## src/rtl/pipe_fifo_pkg.sv

```systemverilog
// Shared sizing defaults, count-width helper and status bundle for pipe_fifo.
package pipe_fifo_pkg;

  localparam int DEFAULT_WIDTH = 8;
  localparam int DEFAULT_DEPTH = 4;

  // Count must represent 0..depth inclusive, hence depth+1 states.
  function automatic int clog2_cnt(input int depth);
    return $clog2(depth + 1);
  endfunction

  localparam int DEFAULT_CW = $clog2(DEFAULT_DEPTH + 1);

  typedef struct packed {
    logic                  empty;
    logic                  full;
    logic [DEFAULT_CW-1:0] count;
  } fifo_status_t;

endpackage

```

## src/rtl/pipe_fifo_ptr.sv

```systemverilog
// Wrap-around pointer register: async active-low reset, sync clear, increment enable.
module pipe_fifo_ptr
  import pipe_fifo_pkg::*;
#(
  parameter int DEPTH = DEFAULT_DEPTH,
  localparam int PW   = $clog2(DEPTH)
) (
  input  logic          clk,
  input  logic          reset,
  input  logic          clr,
  input  logic          inc,
  output logic [PW-1:0] ptr
);

  // DEPTH is a power of two, so the natural binary rollover is the modulo wrap.
  always_ff @(posedge clk or negedge reset) begin
    if (!reset)   ptr <= '0;
    else if (clr) ptr <= '0;
    else if (inc) ptr <= ptr + 1'b1;
  end

endmodule

```

## src/rtl/pipe_fifo.sv

```systemverilog
// First-word-fall-through FIFO with valid/ready on both sides; output read from registered storage.
module pipe_fifo
  import pipe_fifo_pkg::*;
#(
  parameter int WIDTH = DEFAULT_WIDTH,
  parameter int DEPTH = DEFAULT_DEPTH,
  localparam int PW   = $clog2(DEPTH),
  localparam int CW   = clog2_cnt(DEPTH)
) (
  input  logic             clk,
  input  logic             reset,
  input  logic             flush,
  input  logic             in_valid,
  output logic             in_ready,
  input  logic [WIDTH-1:0] in_data,
  output logic             out_valid,
  input  logic             out_ready,
  output logic [WIDTH-1:0] out_data,
  output logic [CW-1:0]    count
);

  logic [WIDTH-1:0] mem [DEPTH];
  logic [PW-1:0]    wr_ptr, rd_ptr;
  logic             push, pop;

  // Ready comes from count alone, so a full FIFO refuses a push even on a pop cycle.
  assign in_ready  = (count != CW'(DEPTH));
  assign out_valid = (count != '0);
  assign out_data  = out_valid ? mem[rd_ptr] : '0;
  assign push      = in_valid & in_ready;
  assign pop       = out_valid & out_ready;

  pipe_fifo_ptr #(.DEPTH(DEPTH)) u_wr_ptr (
    .clk   (clk),
    .reset (reset),
    .clr   (flush),
    .inc   (push),
    .ptr   (wr_ptr)
  );

  pipe_fifo_ptr #(.DEPTH(DEPTH)) u_rd_ptr (
    .clk   (clk),
    .reset (reset),
    .clr   (flush),
    .inc   (pop),
    .ptr   (rd_ptr)
  );

  // Storage is intentionally unreset; out_data is masked to 0 while empty.
  always_ff @(posedge clk) begin
    if (push && !flush) mem[wr_ptr] <= in_data;
  end

  always_ff @(posedge clk or negedge reset) begin
    if (!reset)            count <= '0;
    else if (flush)        count <= '0;
    else if (push && !pop) count <= count + 1'b1;
    else if (pop && !push) count <= count - 1'b1;
  end

endmodule
```

## config.mk

```make
export PLATFORM = ihp-sg13g2
export DESIGN_NAME = pipe_fifo
export DESIGN_NICKNAME = d
export VERILOG_FILES = /design/src/rtl/pipe_fifo_pkg.sv /design/src/rtl/pipe_fifo_ptr.sv /design/src/rtl/pipe_fifo.sv
export SDC_FILE = /design/constraint.sdc
export NUM_CORES = 1
export LEC_CHECK = 0
export ABC_AREA = 1
export BUFFER_PORTS_ARGS = -buffer_cell sg13g2_buf_2
export CORE_MARGIN = 20
export CORE_UTILIZATION = 55
export CTS_CLUSTER_DIAMETER = 100
export DETAILED_ROUTE_END_ITERATION = 10
export GPL_ROUTABILITY_DRIVEN = 0
export PLACE_DENSITY = 0.9
export SYNTH_ARGS = -nofsm -noshare
export SYNTH_HDL_FRONTEND = slang
export SYNTH_SLANG_ARGS = --single-unit
```

## constraint.sdc

```tcl
create_clock -name clk -period 1.2 [get_ports clk]
set_clock_uncertainty 0.1 [all_clocks]
set_input_delay 0.18 -clock clk [delete_from_list [all_inputs] [get_ports clk]]
set_output_delay 0.18 -clock clk [all_outputs]
set_load 0.02 [all_outputs]
```

# ---- Yosys cells after proc, flatten, opt, wreduce, memory -nomap -nowiden
# Memories as Yosys holds them, arrays and structs flattened.
# Index checks and enable logic that the tools add are counted.
# Widths: inputs -> output; s select.
dict set report word_totals {
  mem_bits_rw 32
  register_bits 7
  memories 1
  inputBits 13
  wordCells 31
}
dict set report op_classes {
  eq_ne 1
  muxes 10
  bitwise_logic 2
  n_reduce_logical 10
  add_sub_neg 4
}
# memory words width read_ports rd_clocked_by_memory_dff wr line
set mem_list {}
lappend mem_list {mem 4 8 1 0 1 pipe_fifo.sv:22} ;# logic [WIDTH-1:0] mem [DEPTH];
# cell n
set ops {}
lappend ops {{$mux 3} 3}
lappend ops {{$mux 2} 4}
lappend ops {{$mux 8} 1}
lappend ops {{$reduce_bool 3->1} 2}
lappend ops {{$add 2x1->2 const B} 2}
lappend ops {{$reduce_bool 2->1} 2}
lappend ops {{$add 3x1->3 const B} 1}
lappend ops {{$logic_and 1x1->1} 3}
lappend ops {{$logic_not 1->1} 3}
lappend ops {{$ne 3x3->1 const B} 1}
lappend ops {{$sub 3x1->3 const B} 1}
lappend ops {{$and 1x1->1} 2}
lappend ops {{$mux 1} 2}

# ---- Logic depth before layout (Yosys ltp)
# Gate-level depths: netlist (run 1).
dict set report depth {
  ltp_word 7
  mapped_depth 9
  ltp_nobuf 9
}

# ---- Cells and area by module
# From an unflattened synthesis (run 1), not the netlist that was laid out.
dict set report unflattened {
  cells_unflattened 234
  area_unflattened_um2 3592.5
}
# module area_per_inst_um2 cells_each n_inst
set by_module_without_submodules {}
lappend by_module_without_submodules {pipe_fifo 3240.5 214 1}
lappend by_module_without_submodules {pipe_fifo_ptr 176.0 10 2}

# ---- Worst setup path after synthesis (run 1)
# Ideal clock, no wire load.
dict set report synth_timing {
  path_kind {reg-to-reg}
  start {register count[0]}
  end {memory mem[1][0] (netlist name)}
  n_path_buf 2
  path_stages_with_launch 9
  arrival_ps 905
  setup_time_ps 126
  path_slack_ps 69
  path_cell_list {dfrbpq_1 nor2_2 nand2_2 nand3_1 inv_2 nand3_1 buf_4 buf_8 o21ai_1}
}
dict set report synth_between {
  elab_chain_len 5
}
# item line
set synth_rtl {}
lappend synth_rtl {{start, declared} pipe_fifo.sv:19} ;# output logic [CW-1:0] count
lappend synth_rtl {{start signal, assigned} pipe_fifo.sv:57} ;# else if (push && !pop) count <= count + 1'b1;
lappend synth_rtl {{start signal, assigned} pipe_fifo.sv:58} ;# else if (pop && !push) count <= count - 1'b1;
lappend synth_rtl {{$ne 3x3->1} pipe_fifo.sv:27} ;# assign in_ready = (count != CW'(DEPTH));
lappend synth_rtl {{via in_ready} pipe_fifo.sv:14} ;# output logic in_ready,
lappend synth_rtl {{$and 1x1->1} pipe_fifo.sv:30} ;# assign push = in_valid & in_ready;
lappend synth_rtl {{$logic_and 1x1->1} pipe_fifo.sv:51} ;# if (push && !flush) mem[wr_ptr] <= in_data;
lappend synth_rtl {{$mux 1} pipe_fifo.sv:51}
lappend synth_rtl {{$mux 1 (not written as such)} pipe_fifo.sv:51}
lappend synth_rtl {{end, declared} pipe_fifo.sv:22}
# The timed path passes the listed nets, and every way through them passes these cells.

# ---- Worst setup path after layout (run 1)
dict set report layout_timing {
  start {register u_rd_ptr.ptr[0]}
  end {output out_data[0]}
}
dict set report layout_between {
  elab_chain_len 2
}
# item line
set layout_rtl {}
lappend layout_rtl {{start, declared} pipe_fifo_ptr.sv:12} ;# output logic [PW-1:0] ptr
lappend layout_rtl {{start signal, assigned} pipe_fifo_ptr.sv:19} ;# else if (inc) ptr <= ptr + 1'b1;
lappend layout_rtl {{$mem_v2 4x8} --}
lappend layout_rtl {{$mux 8} pipe_fifo.sv:29} ;# assign out_data = out_valid ? mem[rd_ptr] : '0;
lappend layout_rtl {{end, declared} pipe_fifo.sv:18} ;# output logic [WIDTH-1:0] out_data,
# No other way between the ends.

==> results of run 1 <==
power groups by stage:
stage / sequential [mW] / clock, mW / combinational [mW]
2_1_floorplan: 2.65 / 0 / 0.892
3_3_place_gp: 2.67 / 0 / 1.23
3_5_place_dp: 2.69 / 0 / 1.28
4_1_cts: 2.68 / 0.575 / 1.39
5_1_grt: 2.72 / 0.630 / 1.78
6_report: 2.69 / 0.563 / 1.62
registers in the layout (all words and copies together), names as in the netlist:
register and cells:
mem 32, u_wr_ptr.ptr 2, count 3, u_rd_ptr.ptr 2
critical path, delay by kind of cell (launching register included):
| kind | cells | cell delay (ns) |
|---|---|---|
| DFF | 1 | 0.23 |
| AOI/OAI and AO/OA | 1 | 0.10 |
| and+or+nand+nor | 2 | 0.13 |
| buffers and inverters | 3 | 0.24 |
what timing repair did:
| item | 4_1_cts | 5_1_grt |
|---|---|---|
| endpoints found under the setup margin | 9 | 44 |
| pin swaps | 5 | 10 |
| resized for setup | 22 | 23 |
| setup buffers | 4 | 8 |
path summary, 6_finish.rpt:
path,start,endpoint,depth (start not counted)
max,u_rd_ptr.ptr[0]$_DFFE_PN0P_,out_data[0],6
max reg2reg,count[0]$_DFFE_PN0P_,mem[3][4]$_DFFE_PP_,8
min in group asynchronous,reset,count[2]$_DFFE_PN0P_,1
max in group asynchronous,reset,u_wr_ptr.ptr[0]$_DFFE_PN0P_,1
min,flush,u_rd_ptr.ptr[1]$_DFFE_PN0P_,2
min reg2reg,mem[1][4]$_DFFE_PP_,mem[1][4]$_DFFE_PP_,2
layout make-up:
| type | instances | area, sq um | area share, % |
|---|---|---|---|
| inverter | 28 | 180 | 4.04 |
| timing repair buffer | 54 | 601 | 13.5 |
| sequential | 39 | 1920 | 43.2 |
| tie | 32 | 232 | 5.23 |
| multi-input combinational | 152 | 1370 | 30.9 |
| clock inverter | 1 | 5.44 | 0.123 |
| clock buffer | 9 | 131 | 2.94 |
cells by family (layout without fill, tap and decap cells):
logic type      Yosys count  count (layout)  share of synthesized area (%)
simple gates             90              90                           20.9
compound gates           61              61                           15.5
buf+inv                  40              92                           9.59
flops                    39              39                           53.5
other cells               1              32                          0.203
xor+xnor                  1               1                          0.406
placed cells by master (no fill, tap or decap):
cell	Yosys	layout
o21ai_1	43	43
nand2b_1	16	16
nand4_1	1	1
dfrbpq_2	0	5
buf_4	4	12
dfrbpq_1	39	34
inv_2	2	2
buf_1	1	16
tiehi	1	32
buf_8	4	6
a21oi_2	0	11
inv_1	26	24
a21oi_1	18	7
nor2_2	1	1
xor2_1	1	1
nand3_1	17	17
nand2_1	42	42
buf_16	0	1
nor2b_1	1	1
nor2_1	4	4
buf_2	3	28
inv_8	0	1
inv_4	0	2
nand2_2	5	5
nor3_1	3	3
per-layer routing:
layer | vias up | GRT usage (%)
Metal1 | 917 | -
Metal4 | 0 | 0.0664
Metal2 | 726 | 17.1
Metal3 | 56 | 9.69
Metal5 | - | 0
per-stage QoR:
stage	setup slack, ns	total power [mW]	setup TNS (ns)
2_1_floorplan	0.0687	3.54	0
3_3_place_gp	0.0713	3.90	0
3_5_place_dp	0.0187	3.97	0
4_1_cts	-0.0266	4.64	-0.205
5_1_grt	-0.0815	5.14	-0.784
6_report	-0.0177	4.87	-0.0465
==> impl_metrics.toml, run 1 <==
[route]
ant_nets = 0
wl_per_cell_um = 21.2
routed_wl_um = 6690
vias = 1699
via_per_inst = 5.39
wl_metal4_um = 300
drc_errors = 0
drt-metal2-wl_um = 3580
routed.top_layer = "Metal4"
drt_iter0_drc = 89
route.metal3.wl_um = 2810
first_pass_iters = 4

[layout]
final_nets = 329
fin_area_sq_um = 4440
final_util_pct = 73.3
drive_gt1_share_pct = 23.5
syn2layout_area_growth_pct = 24.3
fin_cells = 315
fillers = 289
num_antenna_cells = 0

[logic_synthesis]
syn-mean-instance-area_sq_um = 15.4
synth_cell_type_count = 20
synth_most_common_cell = "o21ai_1"
yosysTopAreaCell = "dfrbpq_1"
synth.area.top_cells = "dfrbpq_1, o21ai_1, nand2_1"
synth.top_cells.by_count = "o21ai_1, nand2_1, dfrbpq_1"
netlist_area_sq_um = 3570
synth-seq-cells = 39
yosysSeqAreaShare_pct = 53.5
ys_warn_count = 1
synthCells = 232
ys.flop_type = "dfrbpq_1"
yosysTopAreaCellShare_pct = 53.5

[cts]
cts_max_level = 3
clk_path_buf_depth = 2
cts.root.buffer_cell = "buf_4"
postCtsHoldBufs = 0
clkTransAtPathRegs_ns = 0.05
clock_latency_ns = 0.22
cts_tree = "built"
numClockSinks = 39
numCtsBuffers = 9

[floorplanning]
io_pins = 26
die_h_um = 121
rows = 20
initial_utilization_pct = 59.0
die-area_sq_um = 14500
die_w_um = 121
fp.coreArea_sq_um = 6060
nWellTaps = 0

[critical_path]
path_cells = "inv_8 -> buf_2 -> nand2b_1 -> nand3_1 -> a21oi_2 -> buf_8"
worst_ep_required_time_ns = 0.92
max_stage_delay_ns = 0.23
crit_fanout = 5
path_class = "reg2out"
cp-start-kind = "flop"
rrSetupSlack_ns = 0.06
arrival_ns = 0.94
slowest_stage = "dfrbpq_2"
cp-end-kind = "output pin"

[sta]
slew_headroom_pct = 93.4
setup_violations = 4
fmax_mhz = 821
rsz0062_at_grt = "true"
worstMarginPinSlew_ns = 0.165
setup_slack_ns = -0.0177
drv_fanout = 0
period_needed_ns = 1.22
slew_viol_final = 0
finalHoldViolations = 0
holdWs_ns = 0.0248
period_share_pct = 101

[hold_path]
hp-class = "in2reg"

[global_route]
grt_pass1_wl_um = 10300
antenna_found_initial = 0
grt_usage_pct = 6.47
grt_pass1_vias = 1663
grt_max_degree = 9
grt_overflow = 0

[pwr]
pwr-share-clk_pct = 11.5
p_switching_mw = 1.38
powerDensity_nw_per_um2 = 1100
p_sw_share_pct = 28.2
ir_drop_mv = 7.38
seq_power_share_pct = 55.1
leakage_nw = 127
p_comb_share_pct = 33.3
power.internal_mw = 3.50

[placement]
dpl.cell_count = 293
post_dp_cell_area_sq_um = 3970
dpl.hpwl_um = 4770
io_buffers = 25

[run_status]
status = "finished, violations left"
violations = "negative setup slack"

[run]
maxCapViolCount = 0
No activity file was read; power rests on OpenSTA's default activity.
==> run 2: changes to the inputs <==
REMOVE_ABC_BUFFERS = 1   (was default)
SYNTH_HIERARCHICAL = 1   (was default)
==> impl_metrics.toml, run 2 <==
[cts]
clock_latency_ns = 0.22
cts.root.buffer_cell = "buf_4"
clk_path_buf_depth = 2
postCtsHoldBufs = 0
cts_tree = "built"
numClockSinks = 39
cts_max_level = 3
numCtsBuffers = 9
clkTransAtPathRegs_ns = 0.04

[route]
route.metal3.wl_um = 2770
routed_wl_um = 7360
via_per_inst = 5.79
ant_nets = 0
drc_errors = 0
routed.top_layer = "Metal5"
first_pass_iters = 4
wl_metal4_um = 511
drt-metal2-wl_um = 4030
wl_per_cell_um = 22.6
vias = 1883
drt_iter0_drc = 133

[floorplanning]
nWellTaps = 0
fp.coreArea_sq_um = 6100
rows = 20
io_pins = 26
initial_utilization_pct = 58.9
die_h_um = 121
die_w_um = 121
die-area_sq_um = 14600

[pwr]
p_switching_mw = 1.32
p_comb_share_pct = 31.9
p_sw_share_pct = 28.1
seq_power_share_pct = 55.9
ir_drop_mv = 10.6
powerDensity_nw_per_um2 = 1040
power.internal_mw = 3.37
leakage_nw = 133
totalPowerFinal_mw = 4.69
pwr-share-clk_pct = 12.2

[critical_path]
rrSetupSlack_ns = 0.01
cp_num_buf_inv = 3
cp-start-kind = "flop"
path_class = "reg2out"
cp.depth = 6
path_cells = "inv_8 -> buf_16 -> nand2b_1 -> nand3_1 -> a21oi_1 -> buf_2"
rr_worst_depth = 8
slowest_stage = "dfrbpq_2"
arrival_ns = 0.94
max_stage_delay_ns = 0.23
crit_fanout = 8
path_delay_family = "buffers and inverters"
cp-end-kind = "output pin"
worst_ep_required_time_ns = 0.92

[placement]
post_dp_cell_area_sq_um = 4080
dpl.hpwl_um = 4870
io_buffers = 25

[sta]
finalHoldViolations = 0
rsz0062_at_grt = "true"
period_needed_ns = 1.22
setup_slack_ns = -0.0249
slew_headroom_pct = 93.9
drv_fanout = 0
setup_violations = 2
fmax_mhz = 816
worstMarginPinSlew_ns = 0.154
holdWs_ns = 0.0909
slew_viol_final = 0
period_share_pct = 102

[global_route]
grt_usage_pct = 6.51
grt_pass1_vias = 1714
grt_overflow = 0
antenna_found_initial = 0
grt_max_degree = 9
grt_pass1_wl_um = 10300

[logic_synthesis]
synth-seq-cells = 39
synth_cell_type_count = 19
synth.top_cells.by_count = "nand2_1, o21ai_1, dfrbpq_1"
syn-mean-instance-area_sq_um = 15.4
yosysTopAreaCellShare_pct = 53.2
ys_warn_count = 5
yosysTopAreaCell = "dfrbpq_1"
synth.area.top_cells = "dfrbpq_1, o21ai_1, nand2_1"
synthCells = 234
netlist_area_sq_um = 3590
yosysSeqAreaShare_pct = 53.2
synth_most_common_cell = "nand2_1"
ys.flop_type = "dfrbpq_1"

[layout]
drive_gt1_share_pct = 24.3
num_antenna_cells = 0
regMostFlops = "mem"
final_nets = 339
final_cell_mix = "o21ai_1, nand2_1, dfrbpq_1"
syn2layout_area_growth_pct = 25.6
multi_input_area_sq_um = 1420
largest_reg_flops = 32
largest_registers = "mem (32), count (3)"
regArea_sq_um = 1920
fin_area_sq_um = 4510
final_common_cell = "o21ai_1"
fillers = 249

[run_status]
violations = "negative setup slack"
status = "finished, violations left"

[run]
maxCapViolCount = 0

[hold_path]
worstHoldPathCells = 3
hp-class = "in2reg"
run 2: what timing repair did:
item,CTS,global route
setup buffers,4,12
pin swaps,4,8
endpoints found under the setup margin,10,30
resized for setup,16,18
endpoints found under the hold margin,0,0
run 2: path summary, 6_finish.rpt:
kind / endpoint / from
setup / recovery: out_data[6] / u_rd_ptr/ptr[0]$_DFFE_PN0P_
hold / removal: mem[1][4]$_DFFE_PP_ / in_data[4]
setup reg to reg: mem[2][7]$_DFFE_PP_ / count[0]$_DFFE_PN0P_
hold reg to reg: mem[2][6]$_DFFE_PP_ / mem[2][6]$_DFFE_PP_
max in group asynchronous: u_wr_ptr/ptr[0]$_DFFE_PN0P_ / reset
min in group asynchronous: u_rd_ptr/ptr[0]$_DFFE_PN0P_ / reset
run 2: layer usage:
metal,up-vias,track usage [%]
Metal2,840,18.0
Metal3,99,9.18
Metal4,3,0
Metal5,-,0
Metal1,941,-
run 2: tightest hold or removal path, cell delays in order:
cell     delay (ns)
buf_2          0.06
inv_1          0.07
o21ai_1        0.08
run 2: area by class of cell:
| cell class | count | share of cell area [%] |
|---|---|---|
| Clock inverter | 1 | 0.121 |
| Inverter | 28 | 3.90 |
| Sequential cell | 39 | 42.5 |
| Multi-Input combinational cell | 158 | 31.6 |
| Tie cell | 32 | 5.15 |
| Clock buffer | 9 | 2.90 |
| Timing Repair Buffer | 58 | 13.8 |
run 2: power by group through the flow:
stage                     Combinational (mW)  Sequential [mW]  Clock (mW)
after detailed placement                1.24             2.62           0
after CTS                               1.32             2.61       0.575
after floorplan                        0.796             2.59           0
final                                   1.49             2.62       0.573
after global placement                  1.20             2.60           0
after global routing                    1.63             2.65       0.632
run 2: through the flow:
stage	instances	util, %	setup WS (ns)	TNS (ns)
global route	325	74.0	-0.0833	-1.21
global placement	299	66.9	0.0565	0
floorplan	257	-	0.0233	0
CTS	313	70.5	-0.00246	-0.00246
detailed placement	299	66.9	-0.00522	-0.00522
finish	325	74.0	-0.0249	-0.0303
run 2: cell families after synthesis:
kind of cell           share of synthesized area, %
AO/OA/AOI/OAI                                  15.6
XOR/XNOR                                      0.404
buffers and inverters                          7.73
flip-flops                                     53.2
other                                         0.202
AND/OR/NAND/NOR                                22.9
==> run 3: changes to the inputs <==
CORE_UTILIZATION = 50   (was 55)
CTS_CLUSTER_SIZE = 6   (was default)
PLACE_DENSITY = 0.84   (was 0.9)
==> impl_metrics.toml, run 3 (synthesized netlist as in run 2, its figures left out) <==
[pwr]
powerDensity_nw_per_um2 = 1020
totalPowerFinal_mw = 4.62
ir_drop_mv = 13.2
leakage_nw = 162

[critical_path]
cp-start-kind = "flop"
crit_fanout = 6
worst_ep_required_time_ns = 0.92
max_stage_delay_ns = 0.23
arrival_ns = 0.96
path_class = "reg2out"
cp-end-kind = "output pin"
path_cells = "buf_8 -> buf_1 -> nand2b_1 -> nand3_1 -> a21oi_1 -> buf_2"
slowest_stage = "dfrbpq_2"

[cts]
cts_tree = "built"
cts_max_level = 3
clock_latency_ns = 0.23
postCtsHoldBufs = 0
clkTransAtPathRegs_ns = 0.05
numCtsBuffers = 9
cts.root.buffer_cell = "buf_4"
numClockSinks = 39
clk_path_buf_depth = 2

[sta]
fmax_mhz = 804
finalHoldViolations = 0
drv_fanout = 0
period_share_pct = 104
rsz0062_at_grt = "true"
slew_headroom_pct = 93.8
setup_slack_ns = -0.0436
period_needed_ns = 1.24
worstMarginPinSlew_ns = 0.155
holdWs_ns = 0.0617
slew_viol_final = 0
setup_violations = 8

[route]
drc_errors = 0
routed_wl_um = 6450
ant_nets = 0
vias = 1724
first_pass_iters = 4
wl_metal4_um = 182
route.metal3.wl_um = 2710
drt-metal2-wl_um = 3560
drt_iter0_drc = 66
via_per_inst = 5.29
wl_per_cell_um = 19.8

[run_status]
violations = "negative setup slack"
status = "finished, violations left"

[floorplanning]
die-area_sq_um = 15600
fp.coreArea_sq_um = 6710
io_pins = 26
die_w_um = 125
rows = 21
nWellTaps = 0
initial_utilization_pct = 53.6
die_h_um = 125

[global_route]
grt_overflow = 0
grt_usage_pct = 5.88
grt_pass1_vias = 1684
antenna_found_initial = 0
grt_pass1_wl_um = 10100
grt_max_degree = 9

[placement]
dpl.hpwl_um = 4680
place_ws_ns = 0.0581
dpl.cell_count = 299
post_dp_cell_area_sq_um = 4100
io_buffers = 25

[layout]
final_cell_mix = "nand2_1, o21ai_1, dfrbpq_1"
num_antenna_cells = 0
syn2layout_area_growth_pct = 26.6
fin_area_sq_um = 4550
largest_reg_flops = 32
largest_registers = "mem (32), count (3)"
regMostFlops = "mem"
final_nets = 340
fin_cells = 326
fillers = 337
drive_gt1_share_pct = 23.9

[hold_path]
hp-class = "in2reg"

[run]
maxCapViolCount = 0
==> run 3: cell type report <==
type | count | area [sq um] | area share [%]
flip-flops and latches | 39 | 1920 | 42.1
multi-input cells | 158 | 1420 | 31.2
repair buffers | 59 | 666 | 14.6
tie cells | 32 | 232 | 5.11
inverters | 28 | 176 | 3.87
clock buffers | 9 | 131 | 2.87
clock inverters | 1 | 5.44 | 0.120
==> run 3: final timing paths <==
| kind | from | end | slack (ns) | depth (start not counted) |
|---|---|---|---|---|
| setup reg to reg | count[1]$_DFFE_PN0P_ | mem[1][1]$_DFFE_PP_ | 0.06 | 7 |
| hold / removal | flush | u_rd_ptr/ptr[0]$_DFFE_PN0P_ | 0.06 | 4 |
| min in group asynchronous | reset | u_rd_ptr/ptr[0]$_DFFE_PN0P_ | 0.10 | 1 |
| hold reg to reg | mem[2][5]$_DFFE_PP_ | mem[2][5]$_DFFE_PP_ | 0.19 | 2 |
| max in group asynchronous | reset | u_wr_ptr/ptr[1]$_DFFE_PN0P_ | 0.88 | 1 |
| setup / recovery | u_rd_ptr/ptr[0]$_DFFE_PN0P_ | out_data[0] | -0.04 | 6 |
==> run 3: critical path, delay by kind of cell (launching register included) <==
family	cells	cell delay [ns]
compound gates	1	0.08
buf+inv	3	0.30
flops	1	0.23
simple gates	2	0.13
==> run 3: repair_timing <==
item,4_1_cts,5_1_grt
setup endpoints to repair,8,35
pin swaps,4,12
resized for setup,22,8
setup buffers,2,15
==> run 3: stage by stage <==
step	util, %	TNS [ns]
6_report	67.8	-0.163
4_1_cts	65.1	-0.0619
5_1_grt	67.8	-0.745
3_3_place_gp	61.1	0
3_5_place_dp	61.1	0
2_1_floorplan	-	0
==> run 3: report_power, final <==
part	total, mW	switching [mW]	internal (mW)
logic	1.46	0.780	0.675
clock network	0.562	0.285	0.277
registers	2.60	0.179	2.42
==> run 3: per-layer routing <==
layer   GRT usage, %  vias to the layer above  share of wire (%)
Metal1             -                      937                  -
Metal2          15.3                      742                 55
Metal3          9.01                       43                 42
Metal4             0                        2                2.8
Metal5             0                        -              0.016
